<file path="src/rtl/axi4_stream_arbiter_if.sv">
`default_nettype none
// ============================================================================
// Module   : axi4_stream_arbiter_if
// Brief    : Four-slave / one-master AXI4-Stream bundle with arbiter sideband.
// Revision : 1.0
// ============================================================================
interface axi4_stream_arbiter_if #(
    parameter int DATABUSWIDTH = 16,
    parameter int TDESTWIDTH   = 2
);
    logic [3:0]                    s_axis_tvalid;
    logic [3:0]                    s_axis_tready;
    logic [4*8*DATABUSWIDTH-1:0]   s_axis_tdata;
    logic [4*DATABUSWIDTH-1:0]     s_axis_tkeep;
    logic [3:0]                    s_axis_tlast;
    logic                          m_axis_tvalid;
    logic                          m_axis_tready;
    logic [8*DATABUSWIDTH-1:0]     m_axis_tdata;
    logic [DATABUSWIDTH-1:0]       m_axis_tkeep;
    logic                          m_axis_tlast;
    logic [TDESTWIDTH-1:0]         m_axis_tdest;
    logic [3:0]                    port_enable;
    logic                          busy;
    logic [1:0]                    grant_port;

    // Arbiter view: consumes the four slave streams, drives the master stream.
    modport master (
        input  s_axis_tvalid, s_axis_tdata, s_axis_tkeep, s_axis_tlast,
        output s_axis_tready,
        output m_axis_tvalid, m_axis_tdata, m_axis_tkeep, m_axis_tlast, m_axis_tdest,
        input  m_axis_tready,
        input  port_enable,
        output busy, grant_port
    );

    modport slave (
        output s_axis_tvalid, s_axis_tdata, s_axis_tkeep, s_axis_tlast,
        input  s_axis_tready,
        input  m_axis_tvalid, m_axis_tdata, m_axis_tkeep, m_axis_tlast, m_axis_tdest,
        output m_axis_tready,
        output port_enable,
        input  busy, grant_port
    );
endinterface
`default_nettype wire

</file>
<file path="src/rtl/axi4_stream_arbiter.sv">
`default_nettype none
// ============================================================================
// Module   : axi4_stream_arbiter
// Brief    : 4:1 round-robin AXI4-Stream arbiter with packet lock and a
//            registered master output stage.
// Revision : 1.0
// ============================================================================
module axi4_stream_arbiter #(
    parameter int DATABUSWIDTH = 16,
    parameter int TDESTWIDTH   = 2
) (
    input  wire logic               clk,
    input  wire logic               reset,
    axi4_stream_arbiter_if.master   bus
);
    localparam int c_DATA_W = 8 * DATABUSWIDTH;

    typedef enum logic [1:0] {
        ST_IDLE  = 2'd0,
        ST_GRANT = 2'd1,
        ST_PASS  = 2'd2
    } state_t;

    state_t                  r_state;
    logic [1:0]              r_rr_ptr;
    logic [1:0]              r_grant_port;
    logic                    r_m_tvalid;
    logic                    r_m_tlast;
    logic [c_DATA_W-1:0]     r_m_tdata;
    logic [DATABUSWIDTH-1:0] r_m_tkeep;
    logic [TDESTWIDTH-1:0]   r_m_tdest;

    logic [3:0]              w_req;
    logic [1:0]              w_pick;
    logic [1:0]              w_idx;
    logic                    w_found;
    logic                    w_sink_ready;
    logic                    w_accept;
    logic [c_DATA_W-1:0]     w_sel_data;
    logic [DATABUSWIDTH-1:0] w_sel_keep;
    logic                    w_sel_last;

    assign w_req = bus.s_axis_tvalid & bus.port_enable;

    // Scan from rr_ptr+3 down to rr_ptr so the last hit is the nearest one.
    always_comb begin
        w_pick  = r_rr_ptr;
        w_found = 1'b0;
        w_idx   = r_rr_ptr;
        for (int i = 3; i >= 0; i--) begin
            w_idx = r_rr_ptr + 2'(i);
            if (w_req[w_idx]) begin
                w_pick  = w_idx;
                w_found = 1'b1;
            end
        end
    end

    assign w_sel_data   = bus.s_axis_tdata[int'(r_grant_port) * c_DATA_W +: c_DATA_W];
    assign w_sel_keep   = bus.s_axis_tkeep[int'(r_grant_port) * DATABUSWIDTH +: DATABUSWIDTH];
    assign w_sel_last   = bus.s_axis_tlast[r_grant_port];
    assign w_sink_ready = ~r_m_tvalid | bus.m_axis_tready;
    assign w_accept     = (r_state == ST_PASS) && w_sink_ready && bus.s_axis_tvalid[r_grant_port];

    assign bus.s_axis_tready = ((r_state == ST_PASS) && w_sink_ready) ? (4'b0001 << r_grant_port)
                                                                      : 4'b0000;

    always_ff @(posedge clk or posedge reset) begin
        if (reset) begin
            r_state      <= ST_IDLE;
            r_rr_ptr     <= 2'd0;
            r_grant_port <= 2'd0;
            r_m_tvalid   <= 1'b0;
            r_m_tlast    <= 1'b0;
            r_m_tdata    <= '0;
            r_m_tkeep    <= '0;
            r_m_tdest    <= '0;
        end else begin
            case (r_state)
                ST_IDLE: begin
                    if (w_found) begin
                        r_grant_port <= w_pick;
                        r_state      <= ST_GRANT;
                    end
                end
                ST_GRANT: r_state <= ST_PASS;
                ST_PASS: begin
                    // Grant is held until the granted port's tlast is taken.
                    if (w_accept && w_sel_last) begin
                        r_state  <= ST_IDLE;
                        r_rr_ptr <= r_grant_port + 2'd1;
                    end
                end
                default: r_state <= ST_IDLE;
            endcase

            if (w_accept) begin
                r_m_tvalid <= 1'b1;
                r_m_tdata  <= w_sel_data;
                r_m_tkeep  <= w_sel_keep;
                r_m_tlast  <= w_sel_last;
                r_m_tdest  <= TDESTWIDTH'(r_grant_port);
            end else if (bus.m_axis_tready) begin
                r_m_tvalid <= 1'b0;
            end
        end
    end

    assign bus.m_axis_tvalid = r_m_tvalid;
    assign bus.m_axis_tdata  = r_m_tdata;
    assign bus.m_axis_tkeep  = r_m_tkeep;
    assign bus.m_axis_tlast  = r_m_tlast;
    assign bus.m_axis_tdest  = r_m_tdest;
    assign bus.busy          = (r_state != ST_IDLE) | r_m_tvalid;
    assign bus.grant_port    = r_grant_port;

endmodule
`default_nettype wire

</file>
<file path="src/flat_wrapper.sv">
// flat-port wrapper written by rule: the top's interface ports become plain ports
module axi4_stream_arbiter_flat 
#(
    parameter int DATABUSWIDTH = 16,
    parameter int TDESTWIDTH   = 2
)
  (clk, reset, bus_s_axis_tvalid, bus_s_axis_tdata, bus_s_axis_tkeep, bus_s_axis_tlast, bus_s_axis_tready, bus_m_axis_tvalid, bus_m_axis_tdata, bus_m_axis_tkeep, bus_m_axis_tlast, bus_m_axis_tdest, bus_m_axis_tready, bus_port_enable, bus_busy, bus_grant_port);
  axi4_stream_arbiter_if #(.DATABUSWIDTH(DATABUSWIDTH), .TDESTWIDTH(TDESTWIDTH)) bus_i ();
  input  wire logic clk;
  input  wire logic reset;
  input wire logic [$bits(bus_i.s_axis_tvalid)-1:0] bus_s_axis_tvalid;
  input wire logic [$bits(bus_i.s_axis_tdata)-1:0] bus_s_axis_tdata;
  input wire logic [$bits(bus_i.s_axis_tkeep)-1:0] bus_s_axis_tkeep;
  input wire logic [$bits(bus_i.s_axis_tlast)-1:0] bus_s_axis_tlast;
  output wire logic [$bits(bus_i.s_axis_tready)-1:0] bus_s_axis_tready;
  output wire logic [$bits(bus_i.m_axis_tvalid)-1:0] bus_m_axis_tvalid;
  output wire logic [$bits(bus_i.m_axis_tdata)-1:0] bus_m_axis_tdata;
  output wire logic [$bits(bus_i.m_axis_tkeep)-1:0] bus_m_axis_tkeep;
  output wire logic [$bits(bus_i.m_axis_tlast)-1:0] bus_m_axis_tlast;
  output wire logic [$bits(bus_i.m_axis_tdest)-1:0] bus_m_axis_tdest;
  input wire logic [$bits(bus_i.m_axis_tready)-1:0] bus_m_axis_tready;
  input wire logic [$bits(bus_i.port_enable)-1:0] bus_port_enable;
  output wire logic [$bits(bus_i.busy)-1:0] bus_busy;
  output wire logic [$bits(bus_i.grant_port)-1:0] bus_grant_port;
  assign bus_i.s_axis_tvalid = bus_s_axis_tvalid;
  assign bus_i.s_axis_tdata = bus_s_axis_tdata;
  assign bus_i.s_axis_tkeep = bus_s_axis_tkeep;
  assign bus_i.s_axis_tlast = bus_s_axis_tlast;
  assign bus_s_axis_tready = bus_i.s_axis_tready;
  assign bus_m_axis_tvalid = bus_i.m_axis_tvalid;
  assign bus_m_axis_tdata = bus_i.m_axis_tdata;
  assign bus_m_axis_tkeep = bus_i.m_axis_tkeep;
  assign bus_m_axis_tlast = bus_i.m_axis_tlast;
  assign bus_m_axis_tdest = bus_i.m_axis_tdest;
  assign bus_i.m_axis_tready = bus_m_axis_tready;
  assign bus_i.port_enable = bus_port_enable;
  assign bus_busy = bus_i.busy;
  assign bus_grant_port = bus_i.grant_port;
  axi4_stream_arbiter #(.DATABUSWIDTH(DATABUSWIDTH), .TDESTWIDTH(TDESTWIDTH)) u_core (.clk(clk), .reset(reset), .bus(bus_i));
endmodule
</file>
<file path="config.mk">
export PLATFORM = ihp-sg13g2
export DESIGN_NAME = axi4_stream_arbiter_flat
export DESIGN_NICKNAME = d
export VERILOG_FILES = /design/src/rtl/axi4_stream_arbiter_if.sv /design/src/rtl/axi4_stream_arbiter.sv /design/src/flat_wrapper.sv
export SDC_FILE = /design/constraint.sdc
export NUM_CORES = 1
export LEC_CHECK = 0
export BUFFER_PORTS_ARGS = -buffer_cell sg13g2_buf_2
export CORE_MARGIN = 22
export CORE_UTILIZATION = 40
export CTS_CLUSTER_SIZE = 7
export DETAILED_ROUTE_END_ITERATION = 12
export PLACE_DENSITY = 0.79
export SLEW_MARGIN = 20
export SYNTH_ARGS = -nofsm -noshare
export SYNTH_HDL_FRONTEND = slang
export SYNTH_SLANG_ARGS = --single-unit
</file>
<file path="constraint.sdc">
create_clock -name clk -period 3.38 [get_ports clk]
set_clock_uncertainty 0.15 [all_clocks]
set_input_delay 0.676 -clock clk [delete_from_list [all_inputs] [get_ports clk]]
set_output_delay 0.676 -clock clk [all_outputs]
set_load 0.1 [all_outputs]
</file>
# Word-level counts from Yosys, hierarchy flattened

Index checks and enable logic that the tools add are counted.

Add/subtract/negate cells: 4
Multiply operators: 0
Div/mod/pow operators: 0
$lt $le $gt $ge: 5
Equal/unequal tests: 4
Shifts and indexed selects: 3
Muxes and demuxes: 26
Bitwise gates (word level): 4
Reduce and logical (&&, ||, !) cells: 9

Operators by type and width:

| kind                | count |
|---|---|
| $shiftx 512x10->128 | 1 |
| $shiftx 64x7->16    | 1 |
| $lt 2x3->1 const B  | 5 |
| $bmux 1 s2          | 6 |
| $mux 1              | 12 |
| $mux 2              | 6 |
| $pmux 2 s3          | 1 |
| $reduce_and 2->1    | 3 |
| $add 2x1->2 const B | 2 |
| $add 2x2->2 const B | 2 |
| $and 4x4->4         | 1 |
| $mux 4              | 1 |
| $reduce_bool 2->1   | 2 |
| $shl 1x2->4 const A | 1 |
| $logic_and 1x1->1   | 3 |
| $eq 2x1->1 const B  | 1 |
| $eq 2x2->1 const B  | 1 |
| $logic_not 2->1     | 1 |
| $ne 2x1->1 const B  | 1 |
| $ne 2x2->1 const B  | 1 |
| $or 1x1->1          | 2 |
| $not 1->1           | 1 |

Register bits after elaboration: 154
Bits in latches: 0
Memory bits (writable): 0
Bits in read-only memories: 0
Input bits: 591
Output and inout bits: 155
Logic and storage cells: 63
Memories: 0

# Logic depth before layout (Yosys ltp)

Gate-level depths: netlist (run 1).

Depth in word-level cells: 9
Depth in mapped cells: 7
Depth with buffers taken out: 4

# Least setup slack after synthesis (run 1)

OpenSTA, ideal clock, no wires.

Path type: register to output
From: register u_core.r_grant_port[0] (netlist: u_core.bus.grant_port[0])
To: output port bus_s_axis_tready[1]
Arrival time: 1935 ps
Required time: 2554 ps
Path slack: 619 ps
Cell stages (with the launch flop): 6
Path buffers: 3
Path through: dfrbpq_1 -> buf_8 -> buf_4 -> buf_1 -> inv_1 -> nor3_1

Longest elaborated chain between the ends: 2

Ends and longest elaborated chain:

| element                  | line                      | source |
|---|---|---|
| start: declaration       | axi4_stream_arbiter.sv:26 | `logic [1:0] r_grant_port;` |
| start signal: assignment | axi4_stream_arbiter.sv:82 | `r_grant_port <= w_pick;` |
| $shl 1x2->4              | axi4_stream_arbiter.sv:65 | `assign bus.s_axis_tready = ((r_state == ST_PASS) && w_sink_ready) ? (4'b0001 << r_grant_port)` |
| $mux 4                   | axi4_stream_arbiter.sv:65 |  |
| end: declaration         | flat_wrapper.sv:15        | `output wire logic [$bits(bus_i.s_axis_tready)-1:0] bus_s_axis_tready;` |

No other way between the ends.

# Worst setup path in the final report (run 1)

Ends and elaborated chain as after synthesis.

==> results of run 1 <==
-- cells by family (layout without fill, tap and decap cells) --
kind of cell | Yosys count | in the layout
muxes | 293 | 293
DFF | 154 | 154
buffers and inverters | 59 | 909
and+or+nand+nor | 31 | 31
AOI/OAI and AO/OA | 19 | 19
xor gates and xnor gates | 1 | 1
-- stage by stage --
stage	worst slack (ns)	instances	hold slack, ns
3_3_place_gp	1.141	1352	0.1335
6_report	1.050	1407	0.1629
2_1_floorplan	0.6188	557	0.1230
5_1_grt	0.9286	1407	0.1680
3_5_place_dp	1.098	1352	0.1525
4_1_cts	1.008	1407	0.1618
-- path summary, 6_finish.rpt --
kind,from,endpoint
max,u_core.bus.grant_port[0],bus_s_axis_tready[1]
min in group asynchronous,reset,u_core.bus.m_axis_tdata[62]
max in group asynchronous,reset,u_core.bus.m_axis_tdata[69]
min,u_core.r_state[0],u_core.r_state[1]
max reg2reg,u_core.bus.grant_port[0],u_core.bus.m_axis_tdata[93]
min reg2reg,u_core.r_state[0],u_core.r_state[1]
-- sequential cells by signal (all words and copies together) (netlist names) --
| register | count |
|---|---|
| u_core.bus.grant_port | 2 |
| u_core.bus.m_axis_tdata | 128 |
| u_core.bus.m_axis_tdest | 2 |
| u_core.bus.m_axis_tkeep | 16 |
| u_core.bus.m_axis_tlast | 1 |
| u_core.bus.m_axis_tvalid | 1 |
| u_core.r_rr_ptr | 2 |
| u_core.r_state | 2 |
-- power by group through the flow --
stage	logic, mW	registers (mW)	clock network [mW]
detailed placement	7.94	4.12	0
global placement	7.86	4.12	0
floorplan	3.61	7.08	0
finish	7.96	4.11	2.02
global route	8.21	4.18	2.12
CTS	7.96	4.12	2.04
-- placed cells by master (no fill, tap or decap), types with 8 or more instances in the layout --
master    count
buf_16       16
inv_1         9
mux4_1      146
dfrbpq_1    154
mux2_1      147
buf_1       103
buf_2       747
nand2_1      10
buf_8        33
o21ai_1       8
-- routing by layer --
metal	up-vias	GRT usage (%)
Metal5	-	0
Metal4	2	0.08823
Metal3	160	22.91
Metal2	4136	26.82
Metal1	4256	-
-- layout make-up --
cell class	count	area (sq um)	share of cell area, %
multi-input combinational	344	8704	34.36
sequential	154	7544	29.78
timing repair buffer	850	7524	29.70
clock buffer	49	1504	5.938
clock inverter	6	32.66	0.1289
inverter	4	23.59	0.09311
-- tightest hold or removal path, stage by stage (launching register included) --
cell      delay [ns]
dfrbpq_1        0.18
nand2b_1        0.05
o21ai_1         0.05
==> impl_metrics.toml, run 1 <==
[run_status]
status = "finished, violations left"
violations = "fanout limit"

[global_route]
grt_first_pass_wirelength_microns = 85610
overflow = 0
grt_pass1_vias = 9519
antenna_found_initial = 0
gr-usage-all-layers_pct = 12.38
grt_max_degree = 17

[power]
clockPowerShare_pct = 14.4
p_per_area_nw_per_um2 = 556.0
ir_drop_mv = 6.526
sw_frac_of_total_pct = 41.18
p_sw_mw = 5.800
seq_power_share_pct = 29.2
comb_power_share_pct = 56.5
finalPower_mw = 14.08
cellLeakagePower_nw = 1307
p_int_mw = 8.283

[floorplan]
num_rows = 54
core_area_sq_um = 42420
dieArea_sq_um = 63550
tapCellCount = 0
die_height_microns = 252.1
die_w_microns = 252.1
start_util_pct = 40.83
ioPinCount = 746

[synth]
synth_comb_area_leader = "multiplexers"
synth_mux_area_share_pct = 47.51
synth_xor_area_share_pct = 0.08380
synth_area_per_cell_sq_um = 31.10
yosys_warnings = 1
synth-main-ff-cell = "dfrbpq_1"
netlist_area_sq_um = 17320
synth-compound-area-share_pct = 1.120
ys_top_cells_by_count = "154 x dfrbpq_1, 147 x mux2_1, 146 x mux4_1"
yosysUniqueCellTypes = 26
synth_top_area_cell = "dfrbpq_1"
ys_seq_area_share_pct = 43.55
syn_inst = 557
yosysMostFrequentCell = "dfrbpq_1"
synthTopCellsByArea = "dfrbpq_1 44%, mux4_1 32%, mux2_1 15%, buf_16 3.4%, buf_2 0.89%"
synthesis.nets = 1148
synthSimpleGateAreaFrac_pct = 1.529
synth_top_area_share_pct = 43.55
ys_ff_latch = 154

[clock_tree]
cts_tree = "done"
ctsResizeCount = 0
insertion_delay_ns = 0.36
cts.path.max_buffers = 3
numCtsBuffers = 49
clkSlewWorstSetupHoldPaths_ns = 0.02
cts_hold_buf = 0
htreeDepth = 5
cts_root_buf = "buf_8"
cts_setup_buffers = 0
cts.sinks = 154

[run]
max_cap_violations = 0

[drt]
routedWlPerCell_microns = 44.35
top_layer = "Metal5"
dr.pass1.iters = 5
ant_nets = 0
vias = 8554
wl_metal2_microns = 29250
drc_errors = 0
vias_per_cell = 6.080
drtIter0Drc = 436
wl_metal3_microns = 32300
wl_microns = 62400
dr_wl_metal4_microns = 852

[worst_setup_path]
slowest_stage = "buf_1"
cp_max_fo = 8
worst_ep_arrival_time_ns = 1.50
crit_path_end_kind = "output port"
reg2reg_depth = 7
rrSetupSlack_ns = 1.18
worstPathCellList = "buf_1 > buf_1 > inv_1 > nor3_1 > buf_2"
startpoint_type = "flop"
cp_num_buf_inv = 4
worstPathRequired_ns = 2.55
crit_family = "buffers and inverters"
critPathMaxStageDelay_ns = 0.26
worst-path-stages = 5
critPathKind = "reg -> out"
cpMostUsedCell = "buf_1"

[sta]
slew-limit-headroom_pct = 84.62
hold_viol = 0
post-route-period-util_pct = 68.93
fmax_mhz = 429.2
setup_tns_ns = 0
setup_viol = 0
grt_setup_unrepaired = "no"
timing.final.max_slew_violations = 0
min_period_ns = 2.330
drv_fanout = 1
tightest_slew_ns = 0.3856

[worst_hold_path]
hold_path.class = "reg -> reg"
hold_depth = 2

[layout]
final_util_pct = 59.71
drive_gt1_share_pct = 56.79
stdcell_area_sq_um = 25330
area_growth_pct = 46.25
fill_cells = 2042
fin_nets = 1994
diodes = 0

[place]
port_buffers = 745
dp_hpwl_microns = 55280
place.gp.congestion = 0.6878
place_area_sq_um = 23800
Note: power is estimated with default switching activity, not from simulation.
==> run 2: changes to the inputs <==
==> constraint.sdc (replaced) <==
create_clock -name clk -period 1.94 [get_ports clk]
set_clock_uncertainty 0.15 [all_clocks]
set_input_delay 0.388 -clock clk [delete_from_list [all_inputs] [get_ports clk]]
set_output_delay 0.388 -clock clk [all_outputs]
set_load 0.1 [all_outputs]
==> run 2 against run 1 <==
Hold slack got worse by 0.039 ns; utilization rose by 0.89 points; the run still ends with fanout limit unresolved; sequential share of layout area fell by 0.43 points; sequential power rose by 75%; critical path depth fell by 2; die area did not move; critical endpoint is now bus_grant_port[1]; via count fell by 1.2%; total power rose by 76%; clock-buffer cell count rose by 1; combinational power rose by 77%.
==> impl_metrics.toml, run 2 (same netlist as run 1, synthesis figures left out) <==
[global_route]
gr-usage-all-layers_pct = 12.47
antenna_found_initial = 0
grt_max_degree = 17
grt_first_pass_wirelength_microns = 85540
grt_pass1_vias = 9426
overflow = 0

[clock_tree]
cts_setup_buffers = 0
cts_root_buf = "buf_8"
numCtsBuffers = 49
cts.path.max_buffers = 3
cts.sinks = 154
cts_hold_buf = 0
cts_tree = "done"
ctsResizeCount = 0
clkSlewWorstSetupHoldPaths_ns = 0.03
htreeDepth = 5
insertion_delay_ns = 0.36

[worst_setup_path]
r2r_end = "u_core.bus.m_axis_tdata[65]"
cp_num_buf_inv = 3
worst_ep_arrival_time_ns = 1.26
r2r_start = "u_core.bus.grant_port[0]"
startpoint_type = "flop"
crit_start = "u_core.bus.grant_port[1]"
worstPathCellList = "buf_2 > buf_2 > buf_2"
rrSetupSlack_ns = 0.41
crit_path_end_kind = "output port"
reg2reg_depth = 5
critPathMaxStageDelay_ns = 0.30
slowest_stage = "dfrbpq_1"
worstPathRequired_ns = 1.40
cpMostUsedCell = "buf_2"
critPathKind = "reg -> out"
crit_family = "buffers and inverters"
cp_max_fo = 8

[run_status]
status = "finished, violations left"
violations = "fanout limit"

[drt]
ant_nets = 0
wl_metal3_microns = 32020
drc_errors = 0
wl_metal2_microns = 29140
dr.pass1.iters = 4
dr_wl_metal4_microns = 1267
routedWlPerCell_microns = 44.07
vias_per_cell = 5.962
vias = 8448
drtIter0Drc = 390
wl_microns = 62450

[floorplan]
start_util_pct = 40.83
die_w_microns = 252.1
num_rows = 54
dieArea_sq_um = 63550
tapCellCount = 0
die_height_microns = 252.1
core_area_sq_um = 42420
ioPinCount = 746

[layout]
final_util_pct = 60.60
stdcell_count = 1417
area_growth_pct = 48.42
fill_cells = 2052
largest_reg_flops = 128
fin_nets = 2003
drive_gt1_share_pct = 59.56
final_cell_mix = "773 x buf_2, 153 x dfrbpq_1, 147 x mux2_1"
stdcell_area_sq_um = 25710
diodes = 0
final_common_cell = "buf_2"

[power]
p_per_area_nw_per_um2 = 966.7
finalPower_mw = 24.85
cellLeakagePower_nw = 1284
ir_drop_mv = 12.21

[worst_hold_path]
hold_depth = 3
hold_start = "bus_m_axis_tready"
holdPathEnd = "u_core.bus.m_axis_tvalid"
hold_path.class = "in -> reg"

[sta]
fmax_mhz = 554.9
slew-limit-headroom_pct = 88.94
timing.final.max_slew_violations = 0
setup_viol = 0
tightest_slew_ns = 0.2773
drv_fanout = 1
grt_setup_unrepaired = "no"
min_period_ns = 1.802
setup_tns_ns = 0
hold_ws_ns = 0.1234
fin_ws_ns = 0.1378
hold_viol = 0
post-route-period-util_pct = 92.90

[place]
dp_cells = 1361
port_buffers = 745
dp_hpwl_microns = 55670
pre_cts_ws_ns = 0.2713
place.gp.congestion = 0.7090
place_area_sq_um = 24170

[run]
max_cap_violations = 0
run 2: cell types whose count changed in the layout (fill, tap and decap cells not counted), sizes merged:
cell  previous run  this run
buf            899       909
run 2: per-layer routing:
layer	global-route usage, %	vias up	share of wire (%)
Metal2	27.07	4000	47
Metal5	0	-	0.032
Metal3	22.80	180	51
Metal4	0.3733	2	2.0
Metal1	-	4266	-
run 2: area by class of cell:
| class | instances | area, sq um | area share [%] |
|---|---|---|---|
| clock buffers | 50 | 1511 | 5.879 |
| repair buffers | 859 | 7878 | 30.64 |
| flip-flops and latches | 154 | 7546 | 29.35 |
| inverters | 4 | 27.22 | 0.1059 |
| clock inverters | 6 | 32.66 | 0.1270 |
| multi-input cells | 344 | 8715 | 33.90 |
run 2: power breakdown:
group	switching [mW]	internal, mW	total, mW
sequential	0.595	6.58	7.18
combinational	8.54	5.61	14.1
clock	1.07	2.46	3.53
run 2: how the worst max path moves through the flow:
stage | endpoint | slack [ns] | depth (start not counted)
after CTS | bus_grant_port[1] | 0.1 | 3
after global placement | u_core.bus.m_axis_tdata[68] | 0.33 | 7
final | bus_grant_port[1] | 0.14 | 3
after detailed placement | u_core.bus.m_axis_tkeep[4] | 0.27 | 7
after floorplan | bus_s_axis_tready[1] | 0.09 | 5
after global routing | bus_grant_port[1] | 0.05 | 3
run 2: tightest hold or removal path, stage by stage:
cell and delay, ns:
buf_2 0.05, nor2b_1 0.07, nand2b_1 0.09
